<file path="config.mk">
export PLATFORM = ihp-sg13g2
export DESIGN_NAME = rtp_top
export DESIGN_NICKNAME = d
export VERILOG_FILES = /design/src/rtl/rtp_pkg.sv /design/src/rtl/rtp_fxdiv.sv /design/src/rtl/rtp_rom.sv /design/src/rtl/rtp_top.sv
export SDC_FILE = /design/constraint.sdc
export NUM_CORES = 1
export LEC_CHECK = 0
export BUFFER_PORTS_ARGS = -buffer_cell sg13g2_buf_2
export CAP_MARGIN = 10
export CORE_MARGIN = 24
export CORE_UTILIZATION = 56
export CTS_BUF_LIST = sg13g2_buf_16
export DETAILED_ROUTE_END_ITERATION = 12
export PLACE_DENSITY = 0.86
export SLEW_MARGIN = 25
export SYNTH_ARGS = -nofsm -noshare
export SYNTH_HDL_FRONTEND = slang
export SYNTH_SLANG_ARGS = --single-unit
</file>
<file path="constraint.sdc">
create_clock -name clock -period 1.6 [get_ports clock]
set_input_delay 0.24 -clock clock [delete_from_list [all_inputs] [get_ports clock]]
set_output_delay 0.24 -clock clock [all_outputs]
set_load 0.05 [all_outputs]
</file>
<file path="src/rtl/rtp_pkg.sv">
// Shared types and constants for the ray-tracing processor slice.
// Optional build macro: RTP_EARLY_SKIP_EN (see rtp_top).
package rtp_pkg;

   typedef enum logic [3:0] {
      ST_LOAD_RAY,
      ST_FETCH_TRI,
      ST_DOT,
      ST_DIV,
      ST_DIV_WAIT,
      ST_CMP,
      ST_NEXT,
      ST_RAY_DONE,
      ST_FINISH
   } rtp_state_e;

   localparam logic [15:0]  NO_HIT_IDX = 16'hFFFF;
   localparam int unsigned  FRAC_BITS  = 16;
   localparam logic [31:0]  ONE_Q16    = 32'h0001_0000;

   typedef logic signed [31:0] q16_t;

   // Full-precision signed product of two Q16.16 values (Q32.32 result).
   function automatic logic signed [63:0] q16_mul(input q16_t a, input q16_t b);
      logic signed [63:0] a64;
      logic signed [63:0] b64;
      a64 = a;
      b64 = b;
      return a64 * b64;
   endfunction

   // Magnitude as unsigned; the most negative value maps to 2^31.
   function automatic logic [31:0] q16_abs(input q16_t v);
      return v[31] ? -v : v;
   endfunction

endpackage

</file>
<file path="src/rtl/rtp_fxdiv.sv">
// Serial signed Q16.16 divider: quot = (|num| << 16) / |den|, restoring, one bit per cycle.
module rtp_fxdiv
   import rtp_pkg::*;
#(
   parameter int unsigned DIV_CYCLES = 48
) (
   input  logic clock,
   input  logic reset,
   input  logic start,
   input  q16_t num,
   input  q16_t den,
   output logic busy,
   output logic done,
   output q16_t quot
);

   localparam int unsigned CW = $clog2(DIV_CYCLES + 1);

   logic          busy_q, busy_d;
   logic          done_q, done_d;
   logic          neg_q, neg_d;
   logic [CW-1:0] cnt_q, cnt_d;
   logic [47:0]   dvd_q, dvd_d;
   logic [31:0]   rem_q, rem_d;
   logic [31:0]   dsr_q, dsr_d;
   logic [32:0]   rem_sh;
   logic          borrow;
   logic [31:0]   rem_sub;

   // One restoring step per cycle; quotient bits shift into the dividend register.
   always_comb begin
      busy_d = busy_q;
      done_d = 1'b0;
      neg_d  = neg_q;
      cnt_d  = cnt_q;
      dvd_d  = dvd_q;
      rem_d  = rem_q;
      dsr_d  = dsr_q;
      rem_sh = {rem_q, dvd_q[47]};
      {borrow, rem_sub} = rem_sh - {1'b0, dsr_q};
      if (busy_q) begin
         dvd_d = {dvd_q[46:0], ~borrow};
         rem_d = borrow ? rem_sh[31:0] : rem_sub;
         cnt_d = cnt_q - CW'(1);
         if (cnt_q == CW'(1)) begin
            busy_d = 1'b0;
            done_d = 1'b1;
         end
      end else if (start) begin
         busy_d = 1'b1;
         cnt_d  = CW'(DIV_CYCLES);
         dvd_d  = {q16_abs(num), {FRAC_BITS{1'b0}}};
         rem_d  = '0;
         dsr_d  = q16_abs(den);
         neg_d  = num[31] ^ den[31];
      end
   end

   // Divider state registers.
   always_ff @(posedge clock) begin
      if (reset) begin
         busy_q <= 1'b0;
         done_q <= 1'b0;
         neg_q  <= 1'b0;
         cnt_q  <= '0;
         dvd_q  <= '0;
         rem_q  <= '0;
         dsr_q  <= '0;
      end else begin
         busy_q <= busy_d;
         done_q <= done_d;
         neg_q  <= neg_d;
         cnt_q  <= cnt_d;
         dvd_q  <= dvd_d;
         rem_q  <= rem_d;
         dsr_q  <= dsr_d;
      end
   end

   assign busy = busy_q;
   assign done = done_q;
   assign quot = neg_q ? -dvd_q[31:0] : dvd_q[31:0];

endmodule

</file>
<file path="src/rtl/rtp_rom.sv">
// Generic 32-bit synchronous-read ROM; contents preloaded externally through `mem`.
module rtp_rom #(
   parameter int unsigned DEPTH = 4,
   parameter int unsigned AW    = (DEPTH > 1) ? $clog2(DEPTH) : 1
) (
   input  logic          clock,
   input  logic [AW-1:0] addr,
   output logic [31:0]   rdata
);

   logic [31:0] mem [DEPTH];
   logic [31:0] rdata_d;
   logic [31:0] rdata_q;

   // Read the addressed word.
   always_comb begin
      rdata_d = mem[addr];
   end

   // Register the read data (1-cycle latency).
   always_ff @(posedge clock) begin
      rdata_q <= rdata_d;
   end

   assign rdata = rdata_q;

endmodule

</file>
<file path="src/rtl/rtp_top.sv">
// Brute-force ray/plane intersection processor (Q16.16): closest hit per ray.
// Optional build macro: RTP_EARLY_SKIP_EN -- also skip divides whose t can never be positive.
module rtp_top
   import rtp_pkg::*;
#(
   parameter int unsigned NUM_RAYS   = 4,
   parameter int unsigned NUM_TRIS   = 4,
   parameter int unsigned DIV_CYCLES = 48
) (
   input  logic        clock,
   input  logic        reset,
   output logic [31:0] io_hitT,
   output logic [31:0] io_ray_id_triangle,
   output logic        io_rtp_finish,
   output logic [63:0] io_counter_fdiv
);

   localparam int unsigned RAW = (NUM_RAYS > 1) ? $clog2(NUM_RAYS) : 1;
   localparam int unsigned TAW = (NUM_TRIS > 1) ? $clog2(NUM_TRIS) : 1;

   rtp_state_e  state_q, state_d;
   logic [15:0] ray_q, ray_d;
   logic [15:0] tri_q, tri_d;
   q16_t        best_t_q, best_t_d;
   logic [15:0] best_idx_q, best_idx_d;
   q16_t        num_q, num_d;
   q16_t        den_q, den_d;
   q16_t        t_q, t_d;
   logic [31:0] hit_t_q, hit_t_d;
   logic [31:0] ray_id_tri_q, ray_id_tri_d;
   logic        finish_q, finish_d;
   logic [63:0] cnt_fdiv_q, cnt_fdiv_d;

   q16_t ray_ox, ray_oy, ray_oz, ray_dx, ray_dy, ray_dz, ray_hitt;
   q16_t tri_x, tri_y, tri_z, tri_w;
   q16_t dot_o, dot_d;
   logic skip_div;
   logic div_start, div_busy, div_done;
   q16_t div_quot;

   rtp_rom #(.DEPTH(NUM_RAYS), .AW(RAW)) Ray_origx (.clock(clock), .addr(ray_q[RAW-1:0]), .rdata(ray_ox));
   rtp_rom #(.DEPTH(NUM_RAYS), .AW(RAW)) Ray_origy (.clock(clock), .addr(ray_q[RAW-1:0]), .rdata(ray_oy));
   rtp_rom #(.DEPTH(NUM_RAYS), .AW(RAW)) Ray_origz (.clock(clock), .addr(ray_q[RAW-1:0]), .rdata(ray_oz));
   rtp_rom #(.DEPTH(NUM_RAYS), .AW(RAW)) Ray_dirx  (.clock(clock), .addr(ray_q[RAW-1:0]), .rdata(ray_dx));
   rtp_rom #(.DEPTH(NUM_RAYS), .AW(RAW)) Ray_diry  (.clock(clock), .addr(ray_q[RAW-1:0]), .rdata(ray_dy));
   rtp_rom #(.DEPTH(NUM_RAYS), .AW(RAW)) Ray_dirz  (.clock(clock), .addr(ray_q[RAW-1:0]), .rdata(ray_dz));
   rtp_rom #(.DEPTH(NUM_RAYS), .AW(RAW)) Ray_hitT  (.clock(clock), .addr(ray_q[RAW-1:0]), .rdata(ray_hitt));
   rtp_rom #(.DEPTH(NUM_TRIS), .AW(TAW)) TRI_RAM_x (.clock(clock), .addr(tri_q[TAW-1:0]), .rdata(tri_x));
   rtp_rom #(.DEPTH(NUM_TRIS), .AW(TAW)) TRI_RAM_y (.clock(clock), .addr(tri_q[TAW-1:0]), .rdata(tri_y));
   rtp_rom #(.DEPTH(NUM_TRIS), .AW(TAW)) TRI_RAM_z (.clock(clock), .addr(tri_q[TAW-1:0]), .rdata(tri_z));
   rtp_rom #(.DEPTH(NUM_TRIS), .AW(TAW)) TRI_RAM_w (.clock(clock), .addr(tri_q[TAW-1:0]), .rdata(tri_w));

   rtp_fxdiv #(.DIV_CYCLES(DIV_CYCLES)) u_fxdiv (
      .clock(clock),
      .reset(reset),
      .start(div_start),
      .num  (num_q),
      .den  (den_q),
      .busy (div_busy),
      .done (div_done),
      .quot (div_quot)
   );

   // Plane dot products, 64-bit accumulate then arithmetic shift back to Q16.16.
   always_comb begin
      dot_o = q16_t'((q16_mul(ray_ox, tri_x) + q16_mul(ray_oy, tri_y) + q16_mul(ray_oz, tri_z)) >>> FRAC_BITS);
      dot_d = q16_t'((q16_mul(ray_dx, tri_x) + q16_mul(ray_dy, tri_y) + q16_mul(ray_dz, tri_z)) >>> FRAC_BITS);
   end

   // Decide whether the divide for this triangle can be skipped.
`ifdef RTP_EARLY_SKIP_EN
   assign skip_div = (den_q == '0) || (num_q == '0) || (num_q[31] != den_q[31]);
`else
   assign skip_div = (den_q == '0);
`endif

   // Sequencer: walk every triangle for every ray, keep the closest positive hit.
   // The ray ROM address only changes at RAY_DONE, so ray words stay valid at the
   // ROM outputs for the whole ray; best_t is seeded one cycle after LOAD_RAY.
   always_comb begin
      state_d      = state_q;
      ray_d        = ray_q;
      tri_d        = tri_q;
      best_t_d     = best_t_q;
      best_idx_d   = best_idx_q;
      num_d        = num_q;
      den_d        = den_q;
      t_d          = t_q;
      hit_t_d      = hit_t_q;
      ray_id_tri_d = ray_id_tri_q;
      finish_d     = finish_q;
      cnt_fdiv_d   = cnt_fdiv_q;
      div_start    = 1'b0;
      case (state_q)
         ST_LOAD_RAY: begin
            best_idx_d = NO_HIT_IDX;
            tri_d      = '0;
            state_d    = ST_FETCH_TRI;
         end
         ST_FETCH_TRI: begin
            if (tri_q == '0) begin
               best_t_d = ray_hitt;
            end
            state_d = ST_DOT;
         end
         ST_DOT: begin
            num_d   = tri_w - dot_o;
            den_d   = dot_d;
            state_d = ST_DIV;
         end
         ST_DIV: begin
            if (skip_div) begin
               state_d = ST_NEXT;
            end else if (!div_busy) begin
               div_start  = 1'b1;
               cnt_fdiv_d = cnt_fdiv_q + 64'd1;
               state_d    = ST_DIV_WAIT;
            end
         end
         ST_DIV_WAIT: begin
            if (div_done) begin
               t_d     = div_quot;
               state_d = ST_CMP;
            end
         end
         ST_CMP: begin
            if ((t_q > 0) && (t_q < best_t_q)) begin
               best_t_d   = t_q;
               best_idx_d = tri_q;
            end
            state_d = ST_NEXT;
         end
         ST_NEXT: begin
            if (tri_q == 16'(NUM_TRIS - 1)) begin
               state_d = ST_RAY_DONE;
            end else begin
               tri_d   = tri_q + 16'd1;
               state_d = ST_FETCH_TRI;
            end
         end
         ST_RAY_DONE: begin
            hit_t_d      = best_t_q;
            ray_id_tri_d = {ray_q, best_idx_q};
            if (ray_q == 16'(NUM_RAYS - 1)) begin
               state_d = ST_FINISH;
            end else begin
               ray_d   = ray_q + 16'd1;
               state_d = ST_LOAD_RAY;
            end
         end
         ST_FINISH: begin
            finish_d = 1'b1;
         end
         default: begin
            state_d = ST_LOAD_RAY;
         end
      endcase
   end

   // Sequencer and result registers.
   always_ff @(posedge clock) begin
      if (reset) begin
         state_q      <= ST_LOAD_RAY;
         ray_q        <= '0;
         tri_q        <= '0;
         best_t_q     <= '0;
         best_idx_q   <= NO_HIT_IDX;
         num_q        <= '0;
         den_q        <= '0;
         t_q          <= '0;
         hit_t_q      <= '0;
         ray_id_tri_q <= '0;
         finish_q     <= 1'b0;
         cnt_fdiv_q   <= '0;
      end else begin
         state_q      <= state_d;
         ray_q        <= ray_d;
         tri_q        <= tri_d;
         best_t_q     <= best_t_d;
         best_idx_q   <= best_idx_d;
         num_q        <= num_d;
         den_q        <= den_d;
         t_q          <= t_d;
         hit_t_q      <= hit_t_d;
         ray_id_tri_q <= ray_id_tri_d;
         finish_q     <= finish_d;
         cnt_fdiv_q   <= cnt_fdiv_d;
      end
   end

   assign io_hitT            = hit_t_q;
   assign io_ray_id_triangle = ray_id_tri_q;
   assign io_rtp_finish      = finish_q;
   assign io_counter_fdiv    = cnt_fdiv_q;

endmodule

</file>
* Yosys cells after proc, flatten, opt, wreduce, memory -nomap -nowiden
Index checks and enable logic that the tools add are counted.
** Word-level totals
- Bits in registers :: 782
- Input port bits :: 2
- Output and inout port bits :: 129
- Word-level logic and storage cells :: 120
** Cells by class
- $add $sub $neg :: 13
- Multipliers :: 6
- $lt $le $gt $ge :: 2
- Eq/ne operators :: 16
- Muxes and demuxes :: 30
- Bitwise gates (word level) :: 6
- Reductions and logical operators :: 17
** Operators by type and width (count)
- 32-bit by 32-bit multiplier with 48-bit output :: 6
- 32-bit 2-to-1 mux :: 8
- 48-bit adder :: 4
- 48-bit 2-to-1 mux :: 2
- 32-bit negation :: 3
- 64-bit by 1-bit adder with 64-bit output, second input constant :: 1
- 16-bit case mux with 2 select lines :: 2
- 32-bit case mux with 2 select lines :: 1
- 4-bit case mux with 9 select lines :: 1
- 33-bit by 32-bit subtractor with 33-bit output :: 1
- 16-bit by 1-bit adder with 16-bit output, second input constant :: 2
- 16-bit by 2-bit equality test with 1-bit output, second input constant :: 2
- 32-bit by 1-bit > comparator with 1-bit output, second input constant :: 1
- 32-bit zero test :: 1
- 32-bit < comparator :: 1
- 16-bit 2-to-1 mux :: 2
- 32-bit subtractor :: 1
- 4-bit by 3-bit equality test with 1-bit output, second input constant :: 4
- 16-bit zero test :: 1
- 4-bit 2-to-1 mux :: 4
- 6-bit 2-to-1 mux :: 2
- 2-bit AND reduction :: 5
- 3-bit AND reduction :: 3
- 4-bit by 2-bit equality test with 1-bit output, second input constant :: 2
- 15 further kinds :: 30

* Logic depth before layout (Yosys ltp)
- Depth after elaboration :: 5
- Gate-level depth with buffers :: 12
- Depth with buffers taken out :: 7

* Hierarchy
From an unflattened synthesis, not the netlist that was laid out.
** Unflattened totals
- Cell total of the unflattened synthesis :: 80375
- Area total of the unflattened synthesis :: 893707.4 um2
** Modules (own cells, without submodules)
- rtp_top :: times used 1, cells an instance 78800, area an instance 874894.6 um2, sequential area each 15137.5 um2
- rtp_fxdiv :: times used 1, cells an instance 1212, area an instance 16178.3 um2, sequential area each 5927.6 um2
- rtp_rom :: times used 11, cells an instance 33, area an instance 239.5 um2, sequential area each 0.0 um2

* Worst setup path before layout
OpenSTA, ideal clock, no wires.
- Path kind :: reg2reg
- Start :: reg state_q[1]
- End :: reg tri_q[15]
- Setup time :: 120 ps
- Data arrival time :: 1332 ps
- Data required time :: 1480 ps
- Setup slack :: 148 ps
- Cell stages (with the launch flop) :: 10
- Path buffers :: 2
- Period minus slack after synthesis :: 1452 ps
- Path through :: dfrbpq_1 buf_16 xnor2_1 nand4_1 nor3_2 and4_1 buf_8 nand4_1 xor2_1 nor2_2
** On the way
- Cells in the longest elaborated chain, start to end :: 3
- Elaborated cells between the ends (all ways) :: 6
- Classes of those cells :: eq/ne: 2; mux: 1; reduce/logical: 3
** RTL lines
- start: declaration :: RTL line rtp_top.sv:21 : rtp_state_e state_q, state_d;
- start signal: assignment :: RTL line rtp_top.sv:176 : state_q <= state_d;
- 4-bit by 3-bit equality test with 1-bit output or 4-bit zero test (tied branches) :: RTL line rtp_top.sv:94 : case (state_q)
- 2-bit inequality test (no line) or 2-bit nonzero test (tied branches)
- 2-bit AND reduction (no line)
- end signal: assignment :: RTL line rtp_top.sv:178 : tri_q <= tri_d;
- end: declaration :: RTL line rtp_top.sv:23 : logic [15:0] tri_q, tri_d;
Several ways; a longest one is shown, not always the timed one.
A chain may end at the register's enable or synchronous reset.

* Worst setup path in the final report
- Start :: reg t_q[24]
- End :: reg best_t_q[21]
** On the way
- Cells in the longest elaborated chain, start to end :: 4
- Elaborated cells between the ends (all ways) :: 5
- Classes of those cells :: order compare: 2; eq/ne: 1; reduce/logical: 2
** RTL lines
- start: declaration :: RTL line rtp_top.sv:28 : q16_t t_q, t_d;
- start signal: assignment :: RTL line rtp_top.sv:183 : t_q <= t_d;
- 32-bit by 1-bit > comparator with 1-bit output or 32-bit < comparator (tied branches) :: RTL line rtp_top.sv:127 : if ((t_q > 0) && (t_q < best_t_q)) begin
- 1-bit logical AND (*) :: RTL line rtp_top.sv:127
- 2-bit inequality test (no line) (*)
- 3-bit AND reduction (no line) (*)
- end signal: assignment :: RTL line rtp_top.sv:179 : best_t_q <= best_t_d;
- end: declaration :: RTL line rtp_top.sv:24 : q16_t best_t_q, best_t_d;
Every way passes the cells marked *; elsewhere a longest branch is shown, timed or not.

==> results.yml <==
synth:
  synth_top_area_frac: 0.559
  synth_top_cell_by_area: "dfrbpq_1"
  synth_ff_type: "dfrbpq_1"
  synthDistinctLibCells: 35
  yosysMostFrequentCell: "nand2_1"
  synth_area_leaders: "dfrbpq_1 (56%), nand2_1 (12%), a21oi_1 (7.5%)"
  yosysSeqAreaShare: 0.559
  synth_common_cells: "nand2_1 (376), dfrbpq_1 (269), a21oi_1 (194), buf_1 (141), nand2b_1 (57)"
  avgSynthCellArea_sq_um: 16.5
  synthCells: 1427
  synthesis.area_sq_um: 23600
  ys_warn_count: 12
  ys_ff_latch: 269
route:
  drt-metal2-wl_mm: 24.4
  wirelength_mm: 43.1
  highest_layer: "Metal5"
  viasPerCell: 5.53
  drc_errors: 0
  metal3_length_mm: 16.8
  drt-initial-drc-count: 628
  dr_total_vias: 10400
  ant_nets: 0
  firstDrtPassIters: 5
  metal4_length_mm: 1.78
  wl_per_cell_um: 22.9
cts:
  clock_sinks: 269
  root_buffer: "buf_16"
  insertion_delay_ns: 0.26
  cts_tree: "built"
  clkTransAtPathRegs_ns: 0.02
  cts_max_level: 3
  clock_path_buffers: 3
  cts_made_buffers: 43
  postCtsHoldBufs: 0
run_status:
  status: "finished clean"
global_routing:
  antenna_found_initial: 0
  grt_max_degree: 9
  grt-ovfl-total: 0
  track_usage: 0.0865
  grt_pass1_wl_mm: 68.2
  grt_pass1_vias: 10500
timing:
  rsz0062_at_grt: "true"
  hold_viol_final: 0
  setup_viol: 0
  setup_tns_ns: 0
  finClkSkew_ns: 0.00600
  max_freq_mhz: 639
  relSlewSlack: 0.870
  maxSlewViolCount: 0
  drv_fanout: 0
  worst_slew_pin_slew_ns: 0.326
  min_period_over_period: 0.978
  fin_crit_ns: 1.56
  fin_hold_ws_ns: 0.289
pwr:
  leakage_nw: 956
  power_density_nw_per_um2: 556
  ir_drop_mv: 13.4
place:
  place_hpwl_mm: 31.9
  gp_congestion: 0.522
  portBuffers: 66
die:
  die_area_sq_um: 64100
  ioPinCount: 131
  core_sq_um: 41100
  n_tap_cell: 0
  start_util: 0.574
  fp.dieW_um: 253
  dieHeight_um: 253
  num_rows: 53
finish:
  synthToLayoutAreaGrowth_pct: 22.5
  drive_gt1_frac: 0.0818
  num_antenna_cells: 0
  nets: 1879
  fillers: 1727
worst_setup_path:
  slowest_delay_ns: 0.20
  reg2reg_depth: 10
  setup.worst_path.start_class: "flop"
  cp_common_cell: "nand4_1"
  cp.arrival_ns: 1.71
  cp_slowest_cell: "dfrbpq_1"
  endpoint_kind: "flop"
  path_class: "reg2reg"
  timing.rr.start: "t_q[24]"
  cp_cell_sequence: "xor2_1 -> nor4_2 -> nand4_1 -> nor3_1 -> o21ai_1 -> nand4_1 -> buf_1 -> buf_4 -> buf_8 -> mux2_1"
  critical_path.startpoint: "t_q[24]"
  path_max_fanout: 8
  worstPathRequired_ns: 1.74
worst_hold_path:
  worst_hold_path_type: "reg2reg"
  holdPathStages: 1
  min_from: "state_q[0]"
run:
  cap_violations: 0
## critical path: cells and delay by family, from the launching register on
kind            cells  cell delay [ns]
compound gates      1             0.08
xor+xnor            1             0.12
buf+inv             3             0.33
flops               1             0.20
mux                 1             0.15
simple gates        4             0.56
## flip-flops by register name (all words and copies together), names as in the netlist, 4 cells and up
signal              cells
t_q                    32
best_idx_q             16
state_q                 4
tri_q                  16
u_fxdiv.dvd_q          48
io_ray_id_triangle     32
u_fxdiv.rem_q          32
ray_q                  16
io_hitT                32
u_fxdiv.cnt_q           6
best_t_q               32
## metal layers
metal | vias up | global-route usage
Metal5 | - | 0
Metal4 | 3 | 0.00127
Metal3 | 306 | 0.121
Metal2 | 4709 | 0.236
Metal1 | 5397 | -
## placed cells by master, fill, tap and decap left out, types with 2 or more instances in the layout
cell type | netlist | final
nand2_1 | 376 | 375
tiehi | 1 | 269
dfrbpq_1 | 269 | 265
a21oi_1 | 194 | 194
buf_1 | 141 | 157
buf_2 | 13 | 75
tielo | 1 | 64
nand2b_1 | 57 | 57
and2_1 | 54 | 54
nor2_1 | 53 | 53
buf_16 | 1 | 49
mux2_1 | 47 | 47
xor2_1 | 26 | 26
inv_1 | 25 | 25
nor3_1 | 25 | 25
nor2b_1 | 23 | 20
xnor2_1 | 19 | 19
nor4_1 | 22 | 16
o21ai_1 | 14 | 14
nand3_1 | 14 | 14
nand4_1 | 12 | 12
nor4_2 | 1 | 7
a22oi_1 | 6 | 6
buf_4 | 5 | 5
a221oi_1 | 4 | 4
dfrbpq_2 | 0 | 4
and4_1 | 5 | 3
nor2b_2 | 0 | 3
buf_8 | 6 | 3
nand3b_1 | 2 | 2
a21o_1 | 2 | 2
nor2_2 | 2 | 2
and4_2 | 0 | 2
and3_1 | 2 | 2
or2_1 | 2 | 2
## per-stage QoR
step	util	instance area, sq um	setup slack [ns]	cells	total power, W
finish	0.702	28800	0.0357	1882	0.0160
global route	0.702	28800	-0.0587	1882	0.0164
detailed placement	0.644	26400	0.0103	1824	0.00956
global placement	0.644	26400	0.0208	1824	0.00955
floorplan	-	26000	0.148	1758	0.00954
CTS	0.698	28700	0.00627	1874	0.0160
## cells by family (layout without fill, tap and decap cells)
logic type | after synthesis | count (layout) | synth area share
xor+xnor | 45 | 45 | 0.0277
compound gates | 220 | 220 | 0.0864
mux | 47 | 47 | 0.0362
other cells | 2 | 333 | 0.000616
flops | 269 | 269 | 0.559
simple gates | 653 | 653 | 0.224
buf+inv | 191 | 315 | 0.0652
## layout make-up
type / instances / area [sq um] / share of cell area
Tie cell: 333 / 2420 / 0.0838
Clock inverter: 1 / 10.9 / 0.000377
Sequential cell: 269 / 13200 / 0.457
Clock buffer: 49 / 2220 / 0.0771
Multi-Input combinational cell: 965 / 8910 / 0.309
Timing Repair Buffer: 240 / 1960 / 0.0681
Inverter: 25 / 136 / 0.00472
## report_power, final
group | switching [W] | internal [W] | total, W
clock network | 0.00206 | 0.00446 | 0.00651
logic | 0.000393 | 0.0000563 | 0.000449
registers | 0.00000670 | 0.00907 | 0.00908
## path summary, 6_finish.rpt
check                 end  slack, ns
max          best_t_q[21]       0.04
min            state_q[0]       0.29
max reg2reg  best_t_q[21]       0.04
min reg2reg    state_q[0]       0.29
## repair_timing
item | CTS | global route
pin swaps | 1 | 12
gates cloned | 0 | 0
endpoints found under the setup margin | 9 | 35
setup buffers | 0 | 8
gates resized for setup | 1 | 20
(Power assumes the default switching activity.)
